--- config.mk ---
export PLATFORM = ihp-sg13g2
export DESIGN_NAME = i2s_mstr
export DESIGN_NICKNAME = d
export VERILOG_FILES = /design/src/rtl/i2s_pkg.sv /design/src/rtl/i2s_sclk_gen.sv /design/src/rtl/i2s_mstr.sv
export SDC_FILE = /design/constraint.sdc
export NUM_CORES = 1
export LEC_CHECK = 0
export BUFFER_PORTS_ARGS = -buffer_cell sg13g2_buf_4
export CAP_MARGIN = 20
export CORE_UTILIZATION = 53
export DETAILED_ROUTE_END_ITERATION = 16
export PLACE_DENSITY = 0.78
export RECOVER_POWER = 25
export SETUP_SLACK_MARGIN = 0.3
export SYNTH_ARGS = -nofsm -noshare
export SYNTH_HDL_FRONTEND = slang
export SYNTH_SLANG_ARGS = --single-unit
--- constraint.sdc ---
create_clock -name clk -period 1 [get_ports clk]
set_clock_uncertainty 0.1 [all_clocks]
set_input_delay 0.2 -clock clk [delete_from_list [all_inputs] [get_ports clk]]
set_output_delay 0.2 -clock clk [all_outputs]
set_load 0.02 [all_outputs]
--- src/rtl/i2s_pkg.sv ---
// Shared I2S frame geometry, sample-pair type and slot classification helper.
package i2s_pkg;

  localparam int unsigned FRAME_BITS       = 64;
  localparam int unsigned SLOT_BITS        = 32;
  localparam int unsigned LEFT_SLOT_FIRST  = 0;
  localparam int unsigned LEFT_SLOT_LAST   = 31;
  localparam int unsigned RIGHT_SLOT_FIRST = 32;
  localparam int unsigned RIGHT_SLOT_LAST  = 63;
  localparam int unsigned BIT_CNT_W        = $clog2(FRAME_BITS);

  typedef logic [SLOT_BITS-1:0] slot_word_t;

  // Samples are stored MSB-justified in a full slot word.
  typedef struct packed {
    slot_word_t lft;
    slot_word_t rght;
  } smpl_pair_t;

  typedef enum logic [1:0] {
    SEG_GUARD,
    SEG_LEFT,
    SEG_RIGHT
  } slot_seg_e;

  // Which part of the frame a bit position belongs to; the first bit of each
  // slot is the one-sclk data lag and always carries 0.
  function automatic slot_seg_e slot_seg(input logic [BIT_CNT_W-1:0] b);
    if (b == BIT_CNT_W'(LEFT_SLOT_FIRST) || b == BIT_CNT_W'(RIGHT_SLOT_FIRST))
      return SEG_GUARD;
    else if (b <= BIT_CNT_W'(LEFT_SLOT_LAST))
      return SEG_LEFT;
    else
      return SEG_RIGHT;
  endfunction

endpackage

--- src/rtl/i2s_sclk_gen.sv ---
// Bit-clock divider: cnt runs 0..SCLK_DIV-1, sclk is high for the upper half,
// fall_evt marks the cycle whose closing edge drops sclk.
module i2s_sclk_gen #(
  parameter int unsigned SCLK_DIV = 32
) (
  input  logic clk,
  input  logic rst,
  input  logic en,
  output logic sclk,
  output logic fall_evt
);

  localparam int unsigned CNT_W = $clog2(SCLK_DIV);
  localparam logic [CNT_W-1:0] CNT_LAST = CNT_W'(SCLK_DIV - 1);
  localparam logic [CNT_W-1:0] CNT_HALF = CNT_W'(SCLK_DIV / 2);

  logic [CNT_W-1:0] cnt;
  logic [CNT_W-1:0] cnt_nxt;

  // Wrapping divider increment.
  always_comb begin
    cnt_nxt = (cnt == CNT_LAST) ? '0 : cnt + CNT_W'(1);
  end

  // sclk and fall_evt are registered images of the next count value.
  always_ff @(posedge clk) begin
    if (rst || !en) begin
      cnt      <= '0;
      sclk     <= 1'b0;
      fall_evt <= 1'b0;
    end else begin
      cnt      <= cnt_nxt;
      sclk     <= (cnt_nxt >= CNT_HALF);
      fall_evt <= (cnt_nxt == CNT_LAST);
    end
  end

endmodule

--- src/rtl/i2s_mstr.sv ---
// I2S master serializer with a one-pair valid/ready holding buffer.
// Define I2S_MSTR_REPEAT_EN to repeat the last transmitted pair on underflow;
// otherwise an underflowing frame is muted (all zeros).
// With SMPL_W = 32 the left LSB would coincide with the zero bit at the
// start of the right slot and is not transmitted.
module i2s_mstr
  import i2s_pkg::*;
#(
  parameter int unsigned SCLK_DIV = 32,
  parameter int unsigned SMPL_W   = 24
) (
  input  logic              clk,
  input  logic              rst,
  input  logic              en,
  input  logic [SMPL_W-1:0] lft_chnnl,
  input  logic [SMPL_W-1:0] rght_chnnl,
  input  logic              in_vld,
  output logic              in_rdy,
  output logic              I2S_sclk,
  output logic              I2S_ws,
  output logic              I2S_data,
  output logic              frm_strt,
  output logic              undrflw
);

  localparam logic [BIT_CNT_W-1:0] BIT_LAST = BIT_CNT_W'(RIGHT_SLOT_LAST);

  logic                 fall_evt;
  logic                 fall;
  logic                 load;
  logic                 xfer;
  logic                 hold_full;
  smpl_pair_t           hold_pair;
  smpl_pair_t           in_pair;
  smpl_pair_t           uf_pair;
  smpl_pair_t           load_pair;
  slot_word_t           sh_l;
  slot_word_t           sh_r;
  logic [BIT_CNT_W-1:0] bit_cnt;
  logic [BIT_CNT_W-1:0] bit_nxt;

  i2s_sclk_gen #(
    .SCLK_DIV(SCLK_DIV)
  ) u_sclk_gen (
    .clk     (clk),
    .rst     (rst),
    .en      (en),
    .sclk    (I2S_sclk),
    .fall_evt(fall_evt)
  );

  // Frame-level events and the handshake, all derived from registered state.
  always_comb begin
    fall         = fall_evt && en;
    load         = fall && (bit_cnt == BIT_LAST);
    xfer         = in_vld && !hold_full;
    bit_nxt      = bit_cnt + BIT_CNT_W'(1);
    in_pair.lft  = slot_word_t'(lft_chnnl)  << (SLOT_BITS - SMPL_W);
    in_pair.rght = slot_word_t'(rght_chnnl) << (SLOT_BITS - SMPL_W);
    load_pair    = hold_full ? hold_pair : uf_pair;
  end

  assign in_rdy   = !hold_full;
  assign frm_strt = load;
  assign undrflw  = load && !hold_full;

  // Holding buffer: a load drains it, otherwise a transfer fills it. An empty
  // buffer at load time can be filled on that same edge for the next frame.
  always_ff @(posedge clk) begin
    if (rst) begin
      hold_full <= 1'b0;
      hold_pair <= '0;
    end else if (load && hold_full) begin
      hold_full <= 1'b0;
    end else if (xfer) begin
      hold_full <= 1'b1;
      hold_pair <= in_pair;
    end
  end

`ifdef I2S_MSTR_REPEAT_EN
  smpl_pair_t last_pair;

  // Remember the last pair actually taken from the buffer for replay.
  always_ff @(posedge clk) begin
    if (rst) begin
      last_pair <= '0;
    end else if (load && hold_full) begin
      last_pair <= hold_pair;
    end
  end

  assign uf_pair = last_pair;
`else
  assign uf_pair = '0;
`endif

  // Serializer: ws, data and bit_cnt move only on fall events.
  always_ff @(posedge clk) begin
    if (rst) begin
      bit_cnt  <= '1;
      I2S_ws   <= 1'b1;
      I2S_data <= 1'b0;
      sh_l     <= '0;
      sh_r     <= '0;
    end else if (!en) begin
      bit_cnt  <= '1;
      I2S_ws   <= 1'b1;
      I2S_data <= 1'b0;
    end else if (fall) begin
      bit_cnt <= bit_nxt;
      I2S_ws  <= bit_nxt[BIT_CNT_W-1];
      if (load) begin
        sh_l     <= load_pair.lft;
        sh_r     <= load_pair.rght;
        I2S_data <= 1'b0;
      end else if (slot_seg(bit_nxt) == SEG_LEFT) begin
        I2S_data <= sh_l[SLOT_BITS-1];
        sh_l     <= {sh_l[SLOT_BITS-2:0], 1'b0};
      end else if (slot_seg(bit_nxt) == SEG_RIGHT) begin
        I2S_data <= sh_r[SLOT_BITS-1];
        sh_r     <= {sh_r[SLOT_BITS-2:0], 1'b0};
      end else begin
        I2S_data <= 1'b0;
      end
    end
  end

endmodule

# Word level (Yosys, flattened, before mapping)
# Index checks and enable logic that the tools add are counted.
# word_totals
reg_bits	128
output_inout_bits	6
word_cells	62
# classes
add_sub_neg	2
order_cmp	2
eq_ne	7
n_mux	21
bitwise_logic	2
reduce_logical	17
# ops
op	count
32-bit 2-to-1 mux	5
64-bit 2-to-1 mux	1
2-bit 2-to-1 mux	11
6-bit equality test (second input constant)	2
5-bit equality test (second input constant)	2
6-bit by 1-bit adder with 6-bit output (second input constant)	1
6-bit by 5-bit less-or-equal comparator with 1-bit output (second input constant)	1
6-bit zero test	1
5-bit by 1-bit adder with 5-bit output (second input constant)	1
5-bit >= comparator (second input constant)	1
1-bit logical AND	5
5-bit 2-to-1 mux	1
4-bit AND reduction	1
2-bit nonzero test	2
2-bit OR reduction	2
1-bit 2-to-1 mux	3
3-bit AND reduction	1
2-bit by 1-bit equality test with 1-bit output (second input constant)	1
2-bit equality test (second input constant)	1
1-bit zero test	2
1-bit logical OR	2
2-bit inequality test (second input constant)	1
1-bit inverter	2
2-bit AND reduction	1

# Logic depth before layout (Yosys ltp)
# Gate-level depths: netlist of run 1.
# logic_depth
depth_word	18
depth_mapped	8
depth_no_buf	4

# By module
# A second synthesis of run 1 with hierarchy kept.
# unflattened
cells_unflattened	564
area_unflattened_um2	9540.1
# modules_own_cells
mod	n_inst	cells_each	area_per_inst_um2
i2s_mstr	1	542	9088.3
i2s_sclk_gen	1	22	451.8

# Least setup slack after synthesis of run 1
# Ideal clock, no wire load.
# synth_path
kind	register to output
startpoint	register bit_cnt[0]
endpoint	output port undrflw
arrival_ps	956
required_time_ps	700
setup_slack_ps	-256
path_stages_with_launch	7
path_cell_list	dfrbpq_1 and4_1 buf_4 nand2_1 buf_2 buf_2 nor3_1
# synth_via
elab_chain_cells	3
# synth_lines
element	line_no	rtl
start, declared	i2s_mstr.sv:39	logic [BIT_CNT_W-1:0] bit_cnt;
start signal, assigned	i2s_mstr.sv:111	bit_cnt <= bit_nxt;
6-bit equality test	i2s_mstr.sv:55	load = fall && (bit_cnt == BIT_LAST);
1-bit logical AND	i2s_mstr.sv:55	
1-bit logical AND	i2s_mstr.sv:65	assign undrflw = load && !hold_full;
end, declared	i2s_mstr.sv:23	output logic undrflw
# Every way passes these cells.

# Worst setup path after layout of run 1
# layout_path
startpoint	register bit_cnt[3]
endpoint	output port frm_strt
# layout_via
elab_chain_cells	2
# layout_lines
element	line_no	rtl
6-bit equality test	i2s_mstr.sv:55	
1-bit logical AND	i2s_mstr.sv:55	
end, declared	i2s_mstr.sv:22	output logic frm_strt,
# Every way passes these cells.

==> impl_metrics.py, run 1 <==
metrics = {
    "placed_design": {
        "place_hpwl_um": 14600,
        "gp_congestion": 0.501,
        "io_buffer_count": 57,
        "pre_cts_slack_ns": -0.209,
    },
    "clocking": {
        "clock_sinks": 110,
        "worstSkewPairLatency_ns": 0.35,
        "cts_root_buffer": "buf_4",
        "cts_tree": "built",
        "clk_pin_slew_ns": 0.04,
        "h-tree-depth": 4,
        "cts-buffers-inserted": 17,
        "clockBufferDepth": 2,
    },
    "finish": {
        "n_fill_cell": 418,
        "utilization_pct": 88.0,
        "ff_latch_area_mm2": 0.00541,
        "num_antenna_cells": 0,
        "drive_gt1_share_pct": 40.2,
        "nets": 987,
        "mostFrequentLayoutCells": "tiehi, dfrbpq_1, nand2_2",
        "syn2layout_area_growth_pct": 61.0,
        "multi_input_area_mm2": 0.00464,
        "final_common_cell": "tiehi",
    },
    "critical_path": {
        "path_max_fanout": 3,
        "cp_slowest_stage_delay_ns": 0.21,
        "cp.required_ns": 0.70,
        "cp.arrival_ns": 1.09,
        "start_kind": "flop",
        "crit_path_end_kind": "primary output",
        "cpMaxStageDelayCell": "and4_2",
        "criticalPathCategory": "flop to primary output",
        "path_cells": "and4_2, nand2_2, buf_2, nor2_2, buf_8",
        "crit_buf_inv": 2,
        "cp_top_family": "simple AND/OR/NAND/NOR gates",
    },
    "global_routing": {
        "grt_use_total_pct": 11.5,
        "grt_util_metal4_pct": 0.155,
        "grt_max_degree": 17,
        "grt_pass1_vias": 5668,
        "antenna_found_initial": 0,
        "grt-busiest-layer": "Metal2",
        "grt_first_pass_wirelength_um": 38400,
        "grt_use_metal2_pct": 31.5,
        "grt-ovfl-total": 0,
        "metal3_usage_pct": 16.1,
    },
    "outcome": {
        "status": "finished, violations left",
        "violations": "fanout limit, setup timing",
    },
    "yosys": {
        "ys_top_cells_by_area": "dfrbpq_1, a21oi_1, nand2_1, o21ai_1, and4_1",
        "ys_types": 29,
        "syn_area_mm2": 0.00982,
        "yosys.area.top_type": "dfrbpq_1",
        "netlist.area_leader.share_pct": 54.9,
        "ys_seq_area_share_pct": 54.9,
        "syn_area_per_cell_um2": 16.5,
        "yosysWarningCount": 1,
        "synthesis.instances": 596,
        "synth_seq_cells": 110,
    },
    "timing": {
        "hold_viol_final": 0,
        "min_period_ns": 1.39,
        "worst_pin_slew_ns": 0.279,
        "rsz0062_at_grt": "yes",
        "maxSlewViolCount": 0,
        "whs_ns": 0.0487,
        "worst_slack_ns": -0.393,
        "drv_fanout": 1,
        "relSlewSlack_pct": 88.9,
        "finalCritPeriodShare_pct": 139,
        "setup_viol": 105,
        "fmax_ghz": 0.718,
    },
    "floorplan": {
        "dieHeight_um": 171,
        "row_count": 35,
        "start_util_pct": 54.6,
        "core_mm2": 0.0180,
        "die_w_um": 171,
        "die_area_mm2": 0.0293,
        "ioPinCount": 58,
        "nWellTaps": 0,
    },
    "detailed_routing": {
        "post-route-drc-count": 0,
        "via_per_inst": 6.47,
        "dr_total_vias": 6137,
        "wl_per_cell_um": 31.3,
        "totalWireLength_um": 29700,
        "ant_nets": 0,
        "drt_iter0_markers": 545,
        "firstDrtPassIters": 5,
    },
    "pwr": {
        "power.leakage_nw": 329,
        "powerDensity_mw_per_mm2": 618,
        "ir_drop_mv": 8.76,
    },
    "run": {
        "cap_violations": 0,
    },
    "worst_hold_path": {
        "hold_class": "input port to flop",
    },
}
==> synthesized netlist by cell type (all sizes together) <==
cell type and count:
dfrbpq 110, nor2 9, and3 2, a21oi 126, nor4 2, nor3 25
nand3 27, or2 2, nand3b 1, a21o 1, and2 2, nor2b 4
mux2 2, a221oi 1, tiehi 1, nand2 129, nand4 7, buf 62
xor2 4, xnor2 3, inv 3, nand2b 1, o21ai 48, and4 24
==> worst paths after layout <==
path | to | slack, ns | cells after the start | start
max | frm_strt | -0.39 | 5 | bit_cnt[3]
min | u_sclk_gen.fall_evt | 0.05 | 4 | rst
max reg2reg | sh_l[22] | -0.34 | 7 | bit_cnt[3]
min reg2reg | hold_pair[23] | 0.20 | 2 | hold_pair[23]
==> stage by stage <==
step	std cells	instance area (µm²)	setup TNS (ns)	power, mW
2_1_floorplan	705	11400	-3.21	6.50
3_3_place_gp	824	12500	-7.90	6.71
3_5_place_dp	824	12500	-10.48	6.74
4_1_cts	930	15100	-10.41	9.52
5_1_grt	948	15800	-24.19	9.97
6_report	948	15800	-18.59	9.77
==> layer usage <==
| layer | up-vias | routed length (µm) | part of all wire [%] |
|---|---|---|---|
| Metal1 | 2733 | - | - |
| Metal2 | 2906 | 15200 | 51 |
| Metal3 | 494 | 11100 | 37 |
| Metal4 | 4 | 3370 | 11 |
| Metal5 | - | 11 | 0.037 |
==> where the power goes <==
part | internal, mW | total (mW) | switching [mW]
clock network | 1.36 | 2.53 | 1.16
registers | 6.05 | 6.11 | 0.0630
logic | 0.623 | 1.13 | 0.506
total | 8.04 | 9.77 | 1.73
==> cells by family after synthesis <==
| logic type | Yosys count | share of synthesized area [%] |
|---|---|---|
| AND/OR/NAND/NOR | 235 | 20.8 |
| AO/OA/AOI/OAI | 176 | 16.4 |
| flip-flops | 110 | 54.9 |
| buffers and inverters | 65 | 6.43 |
| other | 1 | 0.0739 |
| XOR/XNOR | 7 | 1.03 |
| multiplexers | 2 | 0.370 |
==> registers in the layout (all words and copies together) (netlist names) <==
register             count
u_sclk_gen.cnt           5
sh_l                    24
bit_cnt                  6
hold_pair               48
sh_r                    24
u_sclk_gen.fall_evt      1
I2S_data                 1
hold_full                1
==> timing repair <==
| action | 4_1_cts | 5_1_grt |
|---|---|---|
| pin swaps | 34 | 34 |
| hold endpoints to repair | 48 | 0 |
| resized for setup | 163 | 75 |
| setup endpoints to repair | 114 | 114 |
| hold buffers | 48 | 0 |
| setup buffers | 26 | 18 |
==> worst register-to-register path, delay by kind of cell, from the launching register on <==
| family | cells | stage delay, ns |
|---|---|---|
| AOI/OAI and AO/OA | 2 | 0.22 |
| and+or+nand+nor | 2 | 0.32 |
| buffers and inverters | 3 | 0.39 |
| DFF | 1 | 0.19 |
==> area by class of cell <==
class	count	share of cell area, %
Tie cell	110	5.05
Sequential cell	110	34.2
Inverter	3	0.218
Clock buffer	30	3.08
Clock inverter	2	0.0688
Multi-Input combinational cell	420	29.4
Timing Repair Buffer	273	28.0
No activity file was read; power rests on OpenSTA's default activity.
==> run 2: changes to the inputs <==
--- a/config.mk
+++ b/config.mk
@@ -5,11 +5,12 @@
 export SDC_FILE = /design/constraint.sdc
 export NUM_CORES = 1
 export LEC_CHECK = 0
+export ABC_AREA = 1
 export BUFFER_PORTS_ARGS = -buffer_cell sg13g2_buf_4
 export CAP_MARGIN = 20
-export CORE_UTILIZATION = 53
+export CORE_UTILIZATION = 55
 export DETAILED_ROUTE_END_ITERATION = 16
-export PLACE_DENSITY = 0.78
+export PLACE_DENSITY = 0.77
 export RECOVER_POWER = 25
 export SETUP_SLACK_MARGIN = 0.3
 export SYNTH_ARGS = -nofsm -noshare
==> constraint.sdc (replaced) <==
create_clock -name clk -period 1.8 [get_ports clk]
set_clock_uncertainty 0.1 [all_clocks]
set_input_delay 0.36 -clock clk [delete_from_list [all_inputs] [get_ports clk]]
set_output_delay 0.36 -clock clk [all_outputs]
set_load 0.02 [all_outputs]
==> impl_metrics.py, run 2 <==
metrics = {
    "placed_design": {
        "gp_congestion": 0.489,
        "io_buffer_count": 57,
        "pre_cts_slack_ns": 0.187,
        "place_hpwl_um": 12700,
        "place_area_mm2": 0.0115,
    },
    "run": {
        "cap_violations": 0,
    },
    "global_routing": {
        "grt_first_pass_wirelength_um": 27500,
        "grt_pass1_vias": 4608,
        "grt-ovfl-total": 0,
        "grt_use_total_pct": 8.14,
        "grt_max_degree": 17,
        "antenna_found_initial": 0,
    },
    "detailed_routing": {
        "firstDrtPassIters": 4,
        "post-route-drc-count": 0,
        "via_per_inst": 5.28,
        "totalWireLength_um": 16500,
        "ant_nets": 0,
        "drt_iter0_markers": 261,
        "wl_per_cell_um": 19.3,
        "dr_total_vias": 4501,
    },
    "timing": {
        "worst_slack_ns": 0.290,
        "setup_viol": 0,
        "rsz0062_at_grt": "yes",
        "setup_tns_ns": 0,
        "drv_fanout": 1,
        "maxSlewViolCount": 0,
        "min_period_ns": 1.51,
        "finalCritPeriodShare_pct": 83.9,
        "fmax_ghz": 0.662,
        "hold_viol_final": 0,
        "relSlewSlack_pct": 91.5,
        "worst_pin_slew_ns": 0.214,
    },
    "floorplan": {
        "nWellTaps": 0,
        "die_w_um": 169,
        "ioPinCount": 58,
        "dieHeight_um": 169,
        "die_area_mm2": 0.0285,
        "row_count": 35,
        "start_util_pct": 55.8,
        "core_mm2": 0.0177,
    },
    "outcome": {
        "violations": "fanout limit",
        "status": "finished, violations left",
    },
    "yosys": {
        "yosysWarningCount": 1,
        "syn_area_mm2": 0.00985,
        "synth_seq_cells": 110,
        "yosysMostFrequentCell": "dfrbpq_1",
        "ys.flop_type": "dfrbpq_1",
        "synth_commonest_cells": "dfrbpq_1, a21oi_1, nand2_1",
        "synthesis.instances": 631,
        "syn_area_per_cell_um2": 15.6,
        "yosys.area.top_type": "dfrbpq_1",
        "netlist.area_leader.share_pct": 54.7,
        "ys_types": 22,
        "ys_seq_area_share_pct": 54.7,
        "ys_top_cells_by_area": "dfrbpq_1, a21oi_1, o21ai_1, nand2_1, inv_1",
    },
    "clocking": {
        "cts_root_buffer": "buf_4",
        "clockBufferDepth": 2,
        "cts_tree": "built",
        "clock_sinks": 110,
        "clk_pin_slew_ns": 0.04,
        "h-tree-depth": 4,
        "worstSkewPairLatency_ns": 0.34,
        "cts-buffers-inserted": 17,
    },
    "finish": {
        "postLayoutCellArea_mm2": 0.0121,
        "nets": 905,
        "mostFrequentLayoutCells": "tiehi, dfrbpq_1, a21oi_1",
        "final_common_cell": "tiehi",
        "largest_reg_flops": 48,
        "largestRegisters": "hold_pair (48), sh_l (24), sh_r (24)",
        "syn2layout_area_growth_pct": 22.5,
        "largest_register": "hold_pair",
        "num_antenna_cells": 0,
        "drive_gt1_share_pct": 14.4,
    },
    "pwr": {
        "ir_drop_mv": 4.15,
        "power_mw": 4.87,
        "powerDensity_mw_per_mm2": 404,
        "power.leakage_nw": 411,
    },
    "critical_path": {
        "crit_path_end_kind": "primary output",
        "cp.arrival_ns": 1.05,
        "ff2ff_path_depth": 9,
        "cp.required_ns": 1.34,
        "criticalPathCategory": "flop to primary output",
        "cp_top_family": "buffers and inverters",
        "path_max_fanout": 6,
        "path_cells": "inv_1, nor2_2, nand2_2, buf_2, inv_2, buf_8",
        "cp_slowest_stage_delay_ns": 0.24,
        "cp_num_cells": 6,
        "cpMaxStageDelayCell": "dfrbpq_1",
        "start_kind": "flop",
        "crit_buf_inv": 4,
    },
    "worst_hold_path": {
        "min_path_cells": 3,
        "hold_class": "input port to flop",
    },
}
[run 2: cell count changes after synthesis, moves of 9 or more]
cell,change
inv_1,+58
nand2_1,-40
o21ai_1,+30
a21oi_1,-29
nor2_1,+25
and4_1,-24
nor2b_1,+24
nand3_1,-23
nand2_2,+22
nand2b_1,+21
nor3_1,-21
nand4_1,+18
buf_2,-9
[run 2: final cells by class]
class,count,area (µm²)
Inverter,62,341
Tie cell,110,798
Timing Repair Buffer,142,1520
Multi-Input combinational cell,410,3620
Fill cell,881,5580
Sequential cell,110,5390
Clock buffer,17,392
Clock inverter,2,10.9
[run 2: path summary, 6_finish.rpt]
path                                         from           endpoint  slack, ns
worst min register to register  u_sclk_gen.cnt[0]  u_sclk_gen.cnt[0]       0.19
worst min-delay path               rght_chnnl[10]      hold_pair[18]       0.08
worst max-delay path                   bit_cnt[5]           frm_strt       0.29
worst max register to register         bit_cnt[5]           sh_l[20]       0.40
[run 2: timing repair]
action                                  in CTS  in global routing
setup buffers                                7                  8
endpoints found under the setup margin       2                 32
pin swaps                                    2                  3
gates cloned                                 0                  0
resized for setup                            7                 13
hold buffers                                 0                  0
[run 2: cell families after synthesis]
family / count (synthesis) / share of synthesized area [%]
XOR/XNOR: 2 / 0.295
flip-flops: 110 / 54.7
AND/OR/NAND/NOR: 233 / 20.2
other: 1 / 0.0737
buffers and inverters: 110 / 8.62
AO/OA/AOI/OAI: 175 / 16.1
[run 2: metal layers]
layer / part of all wire, % / up-vias / routed length (µm) / GRT usage, %
Metal5: 0 / - / 0 / 0
Metal4: 2.0 / 0 / 331 / 0
Metal3: 40 / 69 / 6550 / 11.8
Metal2: 58 / 1958 / 9610 / 22.0
Metal1: - / 2474 / - / -
[run 2: worst register-to-register path: cells and delay by family, from the launching register on]
kind / cells / stage delay (ns)
buf+inv: 4 / 0.55
simple gates: 5 / 0.40
flops: 1 / 0.24
[run 2: metrics by stage]
step,hold WS (ns),std cells,util [%]
after floorplan,0.154,740,-
after global placement,0.170,819,65.3
after detailed placement,0.176,819,65.3
after CTS,0.0475,845,68.0
after global routing,0.0514,853,68.4
final,0.0838,853,68.4
[run 2: where the power goes]
part	switching (mW)	internal, mW
Sequential	0.0363	3.38
Clock	0.559	0.674
Combinational	0.127	0.0936
==> run 3: changes to the inputs <==
==> constraint.sdc (replaced) <==
create_clock -name clk -period 1.6 [get_ports clk]
set_clock_uncertainty 0.1 [all_clocks]
set_input_delay 0.32 -clock clk [delete_from_list [all_inputs] [get_ports clk]]
set_output_delay 0.32 -clock clk [all_outputs]
set_load 0.02 [all_outputs]
==> impl_metrics.py, run 3 (same netlist as run 2, synthesis figures left out) <==
metrics = {
    "floorplan": {
        "ioPinCount": 58,
        "dieHeight_um": 169,
        "core_mm2": 0.0177,
        "start_util_pct": 55.8,
        "nWellTaps": 0,
        "die_area_mm2": 0.0285,
        "die_w_um": 169,
        "row_count": 35,
    },
    "timing": {
        "setup_tns_ns": 0,
        "relSlewSlack_pct": 91.7,
        "worst_pin_slew_ns": 0.207,
        "setup_viol": 0,
        "finalCritPeriodShare_pct": 93.4,
        "maxSlewViolCount": 0,
        "min_period_ns": 1.49,
        "drv_fanout": 1,
        "rsz0062_at_grt": "yes",
        "hold_viol_final": 0,
        "fmax_ghz": 0.669,
    },
    "critical_path": {
        "cp.required_ns": 1.18,
        "cp.arrival_ns": 1.07,
        "start_kind": "flop",
        "crit_path_end_kind": "primary output",
        "path_max_fanout": 3,
        "criticalPathCategory": "flop to primary output",
    },
    "outcome": {
        "violations": "fanout limit",
        "status": "finished, violations left",
    },
    "clocking": {
        "cts_tree": "built",
        "clockBufferDepth": 2,
        "clock_sinks": 110,
        "cts-buffers-inserted": 17,
        "worstSkewPairLatency_ns": 0.34,
        "h-tree-depth": 4,
        "clk_pin_slew_ns": 0.04,
        "cts_root_buffer": "buf_4",
    },
    "finish": {
        "utilization_pct": 70.7,
        "nets": 910,
        "syn2layout_area_growth_pct": 26.8,
        "largest_reg_flops": 48,
        "largestRegisters": "hold_pair (48), sh_l (24), sh_r (24)",
        "mostFrequentLayoutCells": "tiehi, dfrbpq_1, nand2_1",
        "postLayoutCellArea_mm2": 0.0125,
        "drive_gt1_share_pct": 19.0,
        "num_antenna_cells": 0,
        "largest_register": "hold_pair",
        "final_common_cell": "tiehi",
    },
    "pwr": {
        "power_mw": 5.50,
        "power.leakage_nw": 399,
        "powerDensity_mw_per_mm2": 440,
        "ir_drop_mv": 5.32,
    },
    "placed_design": {
        "place_area_mm2": 0.0116,
        "io_buffer_count": 57,
        "gp_congestion": 0.483,
        "place_hpwl_um": 13100,
    },
    "global_routing": {
        "antenna_found_initial": 0,
        "grt-ovfl-total": 0,
        "grt_max_degree": 17,
        "grt_first_pass_wirelength_um": 27700,
        "grt_use_total_pct": 8.27,
        "grt_pass1_vias": 4642,
    },
    "detailed_routing": {
        "drt_iter0_markers": 212,
        "via_per_inst": 5.29,
        "totalWireLength_um": 17100,
        "dr_total_vias": 4535,
        "firstDrtPassIters": 6,
        "post-route-drc-count": 0,
        "ant_nets": 0,
        "wl_per_cell_um": 19.9,
    },
    "run": {
        "cap_violations": 0,
    },
    "worst_hold_path": {
        "hold_class": "input port to flop",
    },
}
## run 3: cell types whose count changed in the layout (fill, tap and decap cells not counted), sizes merged
cell	delta
buf	+3
dlygate4sd2	+1
dlygate4sd3	+1
## run 3: cell type report
class,instances,area (µm²)
clock buffer,17,392
sequential,110,5400
multi-input combinational,410,3740
fill,851,5170
clock inverter,2,10.9
timing repair buffer,147,1810
inverter,62,339
tie,110,798
## run 3: path summary, 6_finish.rpt
check / slack [ns] / depth (start not counted) / to / from
worst min-delay path: 0.04 / 3 / hold_pair[47] / lft_chnnl[7]
worst min register to register: 0.18 / 1 / u_sclk_gen.cnt[0] / u_sclk_gen.cnt[0]
worst max register to register: 0.25 / 11 / sh_r[9] / bit_cnt[4]
worst max-delay path: 0.11 / 6 / undrflw / bit_cnt[4]
## run 3: report_power, final
group,switching (mW),total (mW),internal [mW]
combinational,0.145,0.255,0.111
sequential,0.0405,3.84,3.80
clock,0.637,1.40,0.759
## run 3: timing repair
item | in CTS | in global routing
setup buffers | 15 | 0
gates resized for setup | 28 | 45
endpoints found under the hold margin | 0 | 2
hold buffers | 0 | 1
setup endpoints to repair | 50 | 52
pin swaps | 4 | 6
## run 3: layer usage
metal	global-route usage, %	vias up	wire length (µm)
Metal1	-	2484	-
Metal2	22.7	1967	10100
Metal3	11.6	82	6470
Metal4	0.0641	2	473
Metal5	0	-	12
## run 3: through the flow
stage               cells  setup WS (ns)  hold slack (ns)
global placement      823          0.125            0.163
floorplan             740          0.344            0.154
finish                858          0.106           0.0384
global route          858         0.0269          0.00954
CTS                   857         0.0940          0.00340
detailed placement    823         0.0633            0.171
## run 3: critical path, cell delays in order, from the launching register on
cell and delay [ns]:
dfrbpq_2 0.19, nand3_1 0.11, nor2_2 0.10, nand2_2 0.09
buf_8 0.09, nor2_2 0.06, buf_8 0.09
